$ cat config.mk
export PLATFORM = asap7
export DESIGN_NAME = mem_stage
export DESIGN_NICKNAME = d
export VERILOG_FILES = /design/src/rtl/mem_stage.sv
export SDC_FILE = /design/constraint.sdc
export NUM_CORES = 1
export LEC_CHECK = 0
export BUFFER_PORTS_ARGS = -buffer_cell BUFx2_ASAP7_75t_R
export CAP_MARGIN = 20
export CORE_MARGIN = 2
export CORE_UTILIZATION = 30
export CORNER = TC
export CTS_CLUSTER_DIAMETER = 10
export DETAILED_ROUTE_END_ITERATION = 7
export PLACE_DENSITY = 0.57
export SETUP_SLACK_MARGIN = 5.0
export SYNTH_ARGS = -nofsm -noshare
export SYNTH_HDL_FRONTEND = slang
export SYNTH_SLANG_ARGS = --single-unit
$ cat constraint.sdc
# times in ps, capacitances in fF
create_clock -name clk -period 1290 [get_ports clk]
set_clock_uncertainty 20 [all_clocks]
set_input_delay 64.5 -clock clk [delete_from_list [all_inputs] [get_ports clk]]
set_output_delay 64.5 -clock clk [all_outputs]
set_load 5 [all_outputs]
$ cat src/rtl/mem_stage.sv
// mem_stage: data-memory stage for single (LDR/STR) and block (LDM/STM) transfers.
// Drives the data-cache port, generates base-register writeback and stalls Execute
// while a transfer is in flight. Non-memory instructions pass through in one cycle.
// Optional feature: define MEMSTAGE_UNALIGNED_ROTATE_EN to rotate unaligned word loads.
module mem_stage (
    input  logic        clk,
    input  logic        Nrst,
    input  logic        stall,
    input  logic        flush,
    input  logic        inbubble,
    input  logic [31:0] insn,
    input  logic [31:0] base,
    input  logic [31:0] offset,
    input  logic [31:0] st_data,
    input  logic        in_write_reg,
    input  logic [3:0]  in_write_num,
    input  logic [31:0] in_write_data,
    output logic [3:0]  rf_sel,
    input  logic [31:0] rf_data,
    output logic [31:0] dc_addr,
    output logic        dc_rd_req,
    output logic        dc_wr_req,
    output logic [3:0]  dc_be,
    output logic [31:0] dc_wdata,
    input  logic [31:0] dc_rdata,
    input  logic        dc_ready,
    output logic        outstall,
    output logic        outbubble,
    output logic        write_reg,
    output logic [3:0]  write_num,
    output logic [31:0] write_data,
    output logic        wb_reg,
    output logic [3:0]  wb_num,
    output logic [31:0] wb_data
);

    typedef enum logic [0:0] {StIdle, StAccess} state_e;

    typedef struct packed {
        logic        bubble;
        logic        wr;
        logic [3:0]  wn;
        logic [31:0] wd;
        logic        wb;
        logic [3:0]  bn;
        logic [31:0] bd;
    } out_t;

    function automatic logic [3:0] lowest_bit(input logic [15:0] l);
        lowest_bit = 4'd0;
        for (int i = 15; i >= 0; i--) begin
            if (l[i]) lowest_bit = 4'(i);
        end
    endfunction

    function automatic logic [4:0] popcount(input logic [15:0] l);
        popcount = 5'd0;
        for (int i = 0; i < 16; i++) popcount = popcount + 5'(l[i]);
    endfunction

    state_e      state_q;
    out_t        out_q, skid_q, res;
    logic        skid_vld_q;
    logic        rd_q, wr_q;
    logic [3:0]  be_q;
    logic [31:0] wdata_q;
    logic [31:0] addr_q;
    logic [15:0] list_q;       // remaining beats; single transfers use a one-bit list
    logic        load_q, blk_q, byte_q, wb_en_q;
    logic [3:0]  rd_num_q, wb_num_q;
    logic [31:0] wb_val_q;

    logic        is_single, is_block, take, mem_start;
    logic        p_bit, u_bit, b_bit, w_bit, l_bit;
    logic [4:0]  n;
    logic [31:0] n4, ea, s_addr, b_addr, b_wb;
    logic        beat, final_beat;
    logic [15:0] list_nxt;
    logic [5:0]  sh;
    logic [31:0] word_data, byte_data, ld_data;
    logic        unused_ok;

    // Decode the incoming instruction and precompute addresses.
    always_comb begin
        is_single = insn[27:26] == 2'b01;
        is_block  = insn[27:25] == 3'b100;
        p_bit     = insn[24];
        u_bit     = insn[23];
        b_bit     = insn[22];
        w_bit     = insn[21];
        l_bit     = insn[20];
        n         = popcount(insn[15:0]);
        n4        = {25'd0, n, 2'b00};
        ea        = u_bit ? base + offset : base - offset;
        s_addr    = p_bit ? ea : base;
        b_addr    = u_bit ? base + (p_bit ? 32'd4 : 32'd0)
                          : base - n4 + (p_bit ? 32'd0 : 32'd4);
        b_wb      = u_bit ? base + n4 : base - n4;
        take      = !flush && !inbubble;
        // An empty block list is not a memory access at all.
        mem_start = take && (is_single || (is_block && n != 5'd0));
    end

    assign outstall = stall || (state_q == StAccess) || (state_q == StIdle && mem_start);

    // Result of a completing beat, plus the next STM register to read.
    always_comb begin
        beat       = (state_q == StAccess) && (rd_q || wr_q) && dc_ready;
        list_nxt   = list_q & (list_q - 16'd1);
        final_beat = list_nxt == 16'd0;
        sh         = {1'b0, addr_q[1:0], 3'b000};
        byte_data  = {24'd0, dc_rdata[sh[4:0] +: 8]};
`ifdef MEMSTAGE_UNALIGNED_ROTATE_EN
        word_data  = (dc_rdata >> sh) | (dc_rdata << (6'd32 - sh));
`else
        word_data  = dc_rdata;
`endif
        ld_data    = blk_q ? dc_rdata : (byte_q ? byte_data : word_data);
        res.bubble = !(load_q || final_beat);
        res.wr     = load_q;
        res.wn     = blk_q ? lowest_bit(list_q) : rd_num_q;
        res.wd     = ld_data;
        res.wb     = wb_en_q && final_beat;
        res.bn     = wb_num_q;
        res.bd     = wb_val_q;
        if (state_q == StIdle) rf_sel = lowest_bit(insn[15:0]);
        else if (beat)         rf_sel = lowest_bit(list_nxt);
        else                   rf_sel = lowest_bit(list_q);
    end

    // Single FSM: accept, issue cache requests, collect beats, skid under stall.
    always_ff @(posedge clk or negedge Nrst) begin
        if (!Nrst) begin
            state_q    <= StIdle;
            out_q      <= '{bubble: 1'b1, default: '0};
            skid_q     <= '0;
            skid_vld_q <= 1'b0;
            rd_q       <= 1'b0;
            wr_q       <= 1'b0;
            be_q       <= 4'h0;
            wdata_q    <= '0;
            addr_q     <= '0;
            list_q     <= '0;
            load_q     <= 1'b0;
            blk_q      <= 1'b0;
            byte_q     <= 1'b0;
            wb_en_q    <= 1'b0;
            rd_num_q   <= '0;
            wb_num_q   <= '0;
            wb_val_q   <= '0;
        end else begin
            unique case (state_q)
                StIdle: begin
                    if (!stall) begin
                        out_q.bubble <= 1'b1;
                        out_q.wr     <= 1'b0;
                        out_q.wb     <= 1'b0;
                        if (take && !is_single && !is_block) begin
                            out_q.bubble <= 1'b0;
                            out_q.wr     <= in_write_reg;
                            out_q.wn     <= in_write_num;
                            out_q.wd     <= in_write_data;
                        end else if (mem_start) begin
                            state_q  <= StAccess;
                            load_q   <= l_bit;
                            blk_q    <= is_block;
                            byte_q   <= is_single && b_bit;
                            rd_num_q <= insn[15:12];
                            list_q   <= is_block ? insn[15:0] : 16'h0001;
                            addr_q   <= is_block ? b_addr : s_addr;
                            wb_en_q  <= is_block ? w_bit : (w_bit || !p_bit);
                            wb_num_q <= insn[19:16];
                            wb_val_q <= is_block ? b_wb : ea;
                            rd_q     <= l_bit;
                            wr_q     <= !l_bit;
                            if (l_bit)                  be_q <= 4'h0;
                            else if (is_block || !b_bit) be_q <= 4'hF;
                            else                        be_q <= 4'b0001 << s_addr[1:0];
                            if (is_block)   wdata_q <= rf_data;
                            else if (b_bit) wdata_q <= {4{st_data[7:0]}};
                            else            wdata_q <= st_data;
                        end
                    end
                end
                StAccess: begin
                    if (beat) begin
                        rd_q   <= 1'b0;
                        wr_q   <= 1'b0;
                        list_q <= list_nxt;
                        addr_q <= addr_q + 32'd4;
                        if (stall) begin
                            skid_q     <= res;
                            skid_vld_q <= 1'b1;
                        end else begin
                            out_q <= res;
                            if (final_beat) begin
                                state_q <= StIdle;
                            end else begin
                                rd_q    <= load_q;
                                wr_q    <= !load_q;
                                be_q    <= load_q ? 4'h0 : 4'hF;
                                wdata_q <= rf_data;
                            end
                        end
                    end else if (!(rd_q || wr_q)) begin
                        // Request dropped under stall: drain skid, then finish or re-raise.
                        if (!stall) begin
                            if (skid_vld_q) begin
                                out_q      <= skid_q;
                                skid_vld_q <= 1'b0;
                            end else begin
                                out_q.bubble <= 1'b1;
                                out_q.wr     <= 1'b0;
                                out_q.wb     <= 1'b0;
                            end
                            if (list_q == 16'd0) begin
                                state_q <= StIdle;
                            end else begin
                                rd_q    <= load_q;
                                wr_q    <= !load_q;
                                be_q    <= load_q ? 4'h0 : 4'hF;
                                wdata_q <= rf_data;
                            end
                        end
                    end else if (!stall) begin
                        out_q.bubble <= 1'b1;
                        out_q.wr     <= 1'b0;
                        out_q.wb     <= 1'b0;
                    end
                end
                default: state_q <= StIdle;
            endcase
        end
    end

    assign dc_addr    = {addr_q[31:2], 2'b00};
    assign dc_rd_req  = rd_q;
    assign dc_wr_req  = wr_q;
    assign dc_be      = be_q;
    assign dc_wdata   = wdata_q;
    assign outbubble  = out_q.bubble;
    assign write_reg  = out_q.wr;
    assign write_num  = out_q.wn;
    assign write_data = out_q.wd;
    assign wb_reg     = out_q.wb;
    assign wb_num     = out_q.bn;
    assign wb_data    = out_q.bd;

    assign unused_ok = ^{insn[31:28], sh[5]};

endmodule

==> results of run 1 <==
## worst paths after layout
path | startpoint | end | slack, ps
worst max-delay path | insn[0] | wb_val_q[30]$_DFFE_PN0P_ | 140
worst min-delay path | in_write_data[21] | write_data[21]$_DFFE_PN0P_ | 8
worst max register to register | addr_q[2]$_DFFE_PN0P_ | addr_q[31]$_DFFE_PN0P_ | 604
worst min register to register | write_num[3]$_DFFE_PN0P_ | write_num[3]$_DFFE_PN0P_ | 37
max in group asynchronous | Nrst | dc_wdata[21]$_DFFE_PN0P_ | 1031
min in group asynchronous | Nrst | skid_q[70]$_DFFE_PN0P_ | 16
## cells by family (layout without fill, tap and decap cells)
family	Yosys count	count (layout)
xor+xnor	189	189
simple gates	866	866
flops	282	282
fa+ha+maj	38	38
other cells	2	284
buf+inv	596	1033
compound gates	929	929
## layer usage
layer  part of all wire (%)  track usage (%)  vias up
M7                        0                0        -
M6                        0                0        0
M5                      4.5            2.424        4
M4                       12            3.357      308
M3                       46            17.78     2050
M2                       38            21.35    17630
M1                        -                -    11190
## power breakdown
group          internal, W  switching, W  leakage, nW  total (W)
registers         0.000289     0.0000363         52.3   0.000325
logic             0.000270      0.000341          259   0.000611
clock network     0.000163      0.000139         18.3   0.000302
total             0.000722      0.000516          329    0.00124
## cell usage in the layout, fill, tap and decap left out, types with 53 or more instances in the layout
| cell type | n |
|---|---|
| BUFx2 | 610 |
| INVx1 | 343 |
| AO21x1 | 309 |
| DFFASRHQNx1 | 282 |
| TIEHIx1 | 282 |
| NAND2x1 | 195 |
| OA21x2 | 162 |
| AND3x1 | 156 |
| XNOR2x2 | 146 |
| AND2x2 | 130 |
| OA211x2 | 115 |
| OR3x1 | 105 |
| AOI21x1 | 94 |
| NOR2x1 | 79 |
| OR2x2 | 53 |
## cell type report
cell class | count | area share [%]
Sequential cell | 282 | 24.99
Tie cell | 284 | 2.904
Clock buffer | 30 | 2.113
Tap cell | 321 | 2.188
Timing Repair Buffer | 636 | 11.08
Multi-Input combinational cell | 2022 | 52.02
Clock inverter | 22 | 1.176
Inverter | 345 | 3.534
## per-stage QoR
step | hold slack, ps | power [W] | util [%]
final | 8.329 | 0.001238 | 35.65
after global routing | 0.5439 | 0.001282 | 35.65
after CTS | 0.1358 | 0.001243 | 35.65
after detailed placement | 37.72 | 0.0009256 | 33.04
after global placement | 37.37 | 0.0009240 | 33.04
after floorplan | 17.83 | 0.0008176 | -
## worst max-delay path, delay by kind of cell
| kind | cells | cell delay [ps] |
|---|---|---|
| and+or+nand+nor | 10 | 362 |
| adders and majority gates | 8 | 462 |
| buffers and inverters | 8 | 152 |
| xor gates and xnor gates | 2 | 80 |
| AOI/OAI and AO/OA | 3 | 75 |
==> results.md, run 1 <==
* Most common cell in the synthesized netlist: INVx1
* Worst EP arrival at 1204 ps
* Design area at 427.8 um^2
* DIE AREA at 0.001504 mm^2
* Leakage at 329.2 nW
* Area of the multi-input gates at 222.6 um^2
* Simple-gate share of the synthesized area at 21.99%
* Crit path max-delay cell type: FAx1
* Vias at 31190
* Final min period at 1150 ps
* Diodes inserted at 0
* YS warnings at 1
* Hold/Removal Path Class: in -> reg
* # IOs at 385
* Fin cells at 3942
* TritonCTS Buffers at 28
* Post-DP HPWL at 8998 um
* Largest net degree at the start of global routing at 94
* PwrDens at 2894 mW/mm^2
* Clk sinks at 282
* Layout cell share with drive strength beyond 1 at 39.63%
* Total gr overflow at 0
* Max clock buf depth at 3
* Synth top area cells: DFFASRHQNx1, AO21x1, XNOR2x2
* XOR/XNOR share of the synthesized area at 8.350%
* Sequential fraction of the synthesis area at 29.45%
* Critical path's most frequent cell: FAx1
* Clock Tree Root: BUFx8
* Worst Setup Start Kind: primary input
* Routed Antenna Nets at 0
* Dpl cells at 3655
* Final TNS setup at 0 ps
* H-tree depth at 1
* Final Hold Viols at 0
* Initial Utilization at 30.25%
* Highest net fanout along the worst path at 9
* RSZ-0062 raised after global routing: no
* M4 wire length at 1388 um
* Placed cell areas at 396.5 um^2
* Die height at 38.79 um
* Drt drc at 0
* Endpoints failing setup at 0
* Core area at 0.001200 mm^2
* Setup Crit Path Kind: in -> reg
* Worst-Margin Slew at 291.9 ps
* Sequential Area at 106.9 um^2
* Hold_buf cts at 234
* Share of the synthesized area in the top cell type at 29.45%
* Seq cells post-synth at 282
* Largest family of logic cells by synthesized area: compound AO/OA/AOI/OAI gates
* Synth-to-layout area growth at 17.85%
* Final WS setup at 140.3 ps
* Wl on M2 at 4558 um
* Wire per inst at 3.054 um
* Run status: finished clean
* Vias/cell at 7.911
* Clock latency on the worst-skew pair at 103 ps
* Vias in the first global route at 26760
* Netlist Area Pre-Place at 363.0 um^2
* R2r worst-path depth at 13
* Final Max Tran Viols at 0
* PortBufs at 378
* Cell count after synthesis at 2902
* Routed wl M3 at 5555 um
* Drt pass-1 iters at 4
* Clk slew on worst S/H paths at 16 ps
* Compound-Gate Fraction of Synth Area at 29.25%
* Syn_area_per_cell at 0.1251 um^2
* Max Cap Violations at 0
* Setup repair bufs after CTS at 0
* Crit-path max cell delay at 112 ps
* FILL cells at 6010
* Nets at 3851
* Num rows at 128
* GR Util All Layers at 9.192%
* Netlist cell types at 42
* Die W at 38.79 um
* Adder-Cell Fraction of Synth Area at 1.715%
* Starting DRT DRC Count at 770
* Routed WL at 12040 um
* Primary FF master, synth: DFFASRHQNx1
* Synth cell count leaders: INVx1, AO21x1, DFFASRHQNx1, BUFx2, NAND2x1
* First-pass GRT wire length at 17360 um
* Critical Path RT at 1344 ps
* Max FFs per register at 75
* Biggest register: skid_q
* Routability cong. at 0.6088
* TritonCTS clock tree: built
* Max VDD drop at 1210 uV
* Cell taking the most area after synthesis: DFFASRHQNx1
* Fmax at 869.8 MHz
* Crit end category: flip-flop
* Final Cycle Share at 89.13%
* Pre-CTS setup slack at 75.00 ps
* Synth async-reset ratio at 100.0%
* Hold Path Stages at 4
* Slew margin rel. at 8.786%
Power figures use the tool's default switching activity.
==> inputs of run 2 (changes only) <==
CELL_PAD_IN_SITES_DETAIL_PLACEMENT = 1   (was default)
CELL_PAD_IN_SITES_GLOBAL_PLACEMENT = 1   (was default)
CORE_UTILIZATION = 45   (was 30)
PLACE_DENSITY = 0.88   (was 0.57)
==> run 2 against run 1 <==
First-iteration DRC count up 8.1%; count of clock-buffer cells in the layout unchanged; non-clock buffer count down 55; critical path depth down 1; die area down 30%; sequential share of layout area up 0.56 points; via count up 0.71%; clock power down 14%.
==> results.md, run 2 (synthesis results as in run 1) <==
* Run status: finished clean (unchanged)
* Leakage at 321.7 nW (was 329.2 nW)
* Final Cycle Share at 90.10% (was 89.13%)
* Clock latency on the worst-skew pair at 95 ps (was 103 ps)
* Endpoints failing setup at 0 (unchanged)
* First-pass GRT wire length at 16980 um (was 17360 um)
* TritonCTS clock tree: built (unchanged)
* Crit end category: flip-flop (unchanged)
* Wire per inst at 3.058 um (was 3.054 um)
* Final min period at 1162 ps (was 1150 ps)
* Design area at 418.5 um^2 (was 427.8 um^2)
* Drt pass-1 iters at 4 (unchanged)
* Hold/Removal Path Class: in -> reg (unchanged)
* Highest net fanout along the worst path at 9 (unchanged)
* Final TNS setup at 0 ps (unchanged)
* Routability cong. at 0.6097 (was 0.6088)
* Clock Tree Root: BUFx8 (unchanged)
* Crit path max-delay cell type: FAx1 (unchanged)
* Total gr overflow at 0 (unchanged)
* Max Cap Violations at 0 (unchanged)
* Clk sinks at 282 (unchanged)
* TritonCTS Buffers at 23 (was 28)
* RSZ-0062 raised after global routing: no (unchanged)
* R2r worst-path depth at 13 (unchanged)
* R2r endpoint: addr_q[31]$_DFFE_PN0P_ (unchanged)
* Worst R2R Setup Slack at 603 ps (was 604 ps)
* Max VDD drop at 1284 uV (was 1210 uV)
* Post-DP HPWL at 8350 um (was 8998 um)
* Initial Utilization at 45.60% (was 30.25%)
* Most frequent cells in the layout: BUFx2, INVx1, AO21x1, DFFASRHQNx1, TIEHIx1 (unchanged)
* H-tree depth at 1 (unchanged)
* WP buf/inv at 8 (unchanged)
* Final Max Tran Viols at 0 (unchanged)
* Final Hold Viols at 0 (unchanged)
* Routed WL at 11670 um (was 12040 um)
* Critical Path RT at 1340 ps (was 1344 ps)
* # IOs at 385 (unchanged)
* PortBufs at 378 (unchanged)
* Nets at 3791 (was 3851)
* Drt drc at 0 (unchanged)
* FF-to-FF Start: addr_q[2]$_DFFE_PN0P_ (unchanged)
* Hold Startpoint: dc_rdata[15] (was in_write_data[21])
* Hold_buf cts at 175 (was 234)
* Vias at 31410 (was 31190)
* Hold Path Stages at 4 (unchanged)
* Die W at 32.40 um (was 38.79 um)
* Setup repair bufs after CTS at 0 (unchanged)
* Max FFs per register at 75 (unchanged)
* Vias/cell at 8.230 (was 7.911)
* Crit-path max cell delay at 121 ps (was 112 ps)
* DIE AREA at 0.001050 mm^2 (was 0.001504 mm^2)
* FILL cells at 5740 (was 6010)
* Largest net degree at the start of global routing at 95 (was 94)
* Layout cell share with drive strength beyond 1 at 38.51% (was 39.63%)
* Clk slew on worst S/H paths at 16 ps (about the same)
* Core area at 796.1 um^2 (was 0.001200 mm^2)
* Hold path endpoint: skid_q[52]$_DFFE_PN0P_ (was write_data[21]$_DFFE_PN0P_)
* PwrDens at 2857 mW/mm^2 (was 2894 mW/mm^2)
* Worst path depth at 30 (was 31)
* Critical path's most frequent cell: FAx1 (unchanged)
* Vias in the first global route at 28350 (was 26760)
* Placed cell areas at 394.9 um^2 (was 396.5 um^2)
* Worst-Margin Slew at 282.0 ps (was 291.9 ps)
* Slew margin rel. at 11.86% (was 8.786%)
* Die height at 32.40 um (was 38.79 um)
* Num rows at 104 (was 128)
* Max clock buf depth at 3 (unchanged)
* Top Family by Delay on Critical Path: adder cells (unchanged)
* Diodes inserted at 0 (unchanged)
* Starting DRT DRC Count at 832 (was 770)
* Setup Crit Path Kind: in -> reg (unchanged)
* Biggest register: skid_q (unchanged)
* Worst EP arrival at 1213 ps (was 1204 ps)
* Synth-to-layout area growth at 15.27% (was 17.85%)
* GR Util All Layers at 12.77% (was 9.192%)
* Worst Setup Start Kind: primary input (unchanged)
* Most common cell after layout, fill and taps aside: BUFx2 (unchanged)
* Fmax at 860.3 MHz (was 869.8 MHz)
* Routed Antenna Nets at 0 (unchanged)
-- run 2: metal layers --
metal,up-vias,global-route usage [%],wire (um)
M7,-,0,0
M6,0,0,0
M1,11060,-,-
M3,2434,26.59,5651
M4,326,4.187,1552
M5,2,2.825,489
M2,17580,28.50,3975
-- run 2: layout make-up --
cell class              instances  area, um^2  share of cell area [%]
clock buffers                  30       8.150                   1.948
well taps                     261       7.611                   1.819
inverters                     345       15.12                   3.613
multi-input cells            2022       222.6                   53.19
flip-flops and latches        282       106.9                   25.55
repair buffers                581       43.20                   10.32
tie cells                     284       12.42                   2.969
clock inverters                11       2.493                  0.5958
-- run 2: worst max path at each step --
stage,from,endpoint,slack [ps]
after floorplan,insn[5],addr_q[30]$_DFFE_PN0P_,164
after global placement,insn[1],addr_q[28]$_DFFE_PN0P_,79
after detailed placement,insn[1],addr_q[30]$_DFFE_PN0P_,62
after CTS,insn[1],addr_q[30]$_DFFE_PN0P_,136
after global routing,insn[1],addr_q[30]$_DFFE_PN0P_,90
final,insn[1],addr_q[30]$_DFFE_PN0P_,128
-- run 2: per-stage QoR --
stage / util (%) / hold slack (ps) / cells / setup slack, ps / total power [W]
4_1_cts: 52.56 / 0.1607 / 3815 / 135.7 / 0.001189
3_5_place_dp: 49.60 / 37.59 / 3599 / 61.95 / 0.0009221
6_report: 52.57 / 5.127 / 3816 / 127.7 / 0.001195
2_1_floorplan: - / 17.83 / 3184 / 164.2 / 0.0008176
5_1_grt: 52.57 / 0.09255 / 3816 / 89.73 / 0.001230
3_3_place_gp: 49.60 / 37.54 / 3599 / 78.77 / 0.0009158
-- run 2: worst min-delay path: stages --
cell	delay [ps]
BUFx2	16
BUFx2	20
AND3x1	15
AO21x1	18
-- run 2: report_power, final --
part | internal (W) | switching (W)
Clock | 0.000141 | 0.000119
Sequential | 0.000289 | 0.0000378
Combinational | 0.000267 | 0.000342
Total | 0.000696 | 0.000499
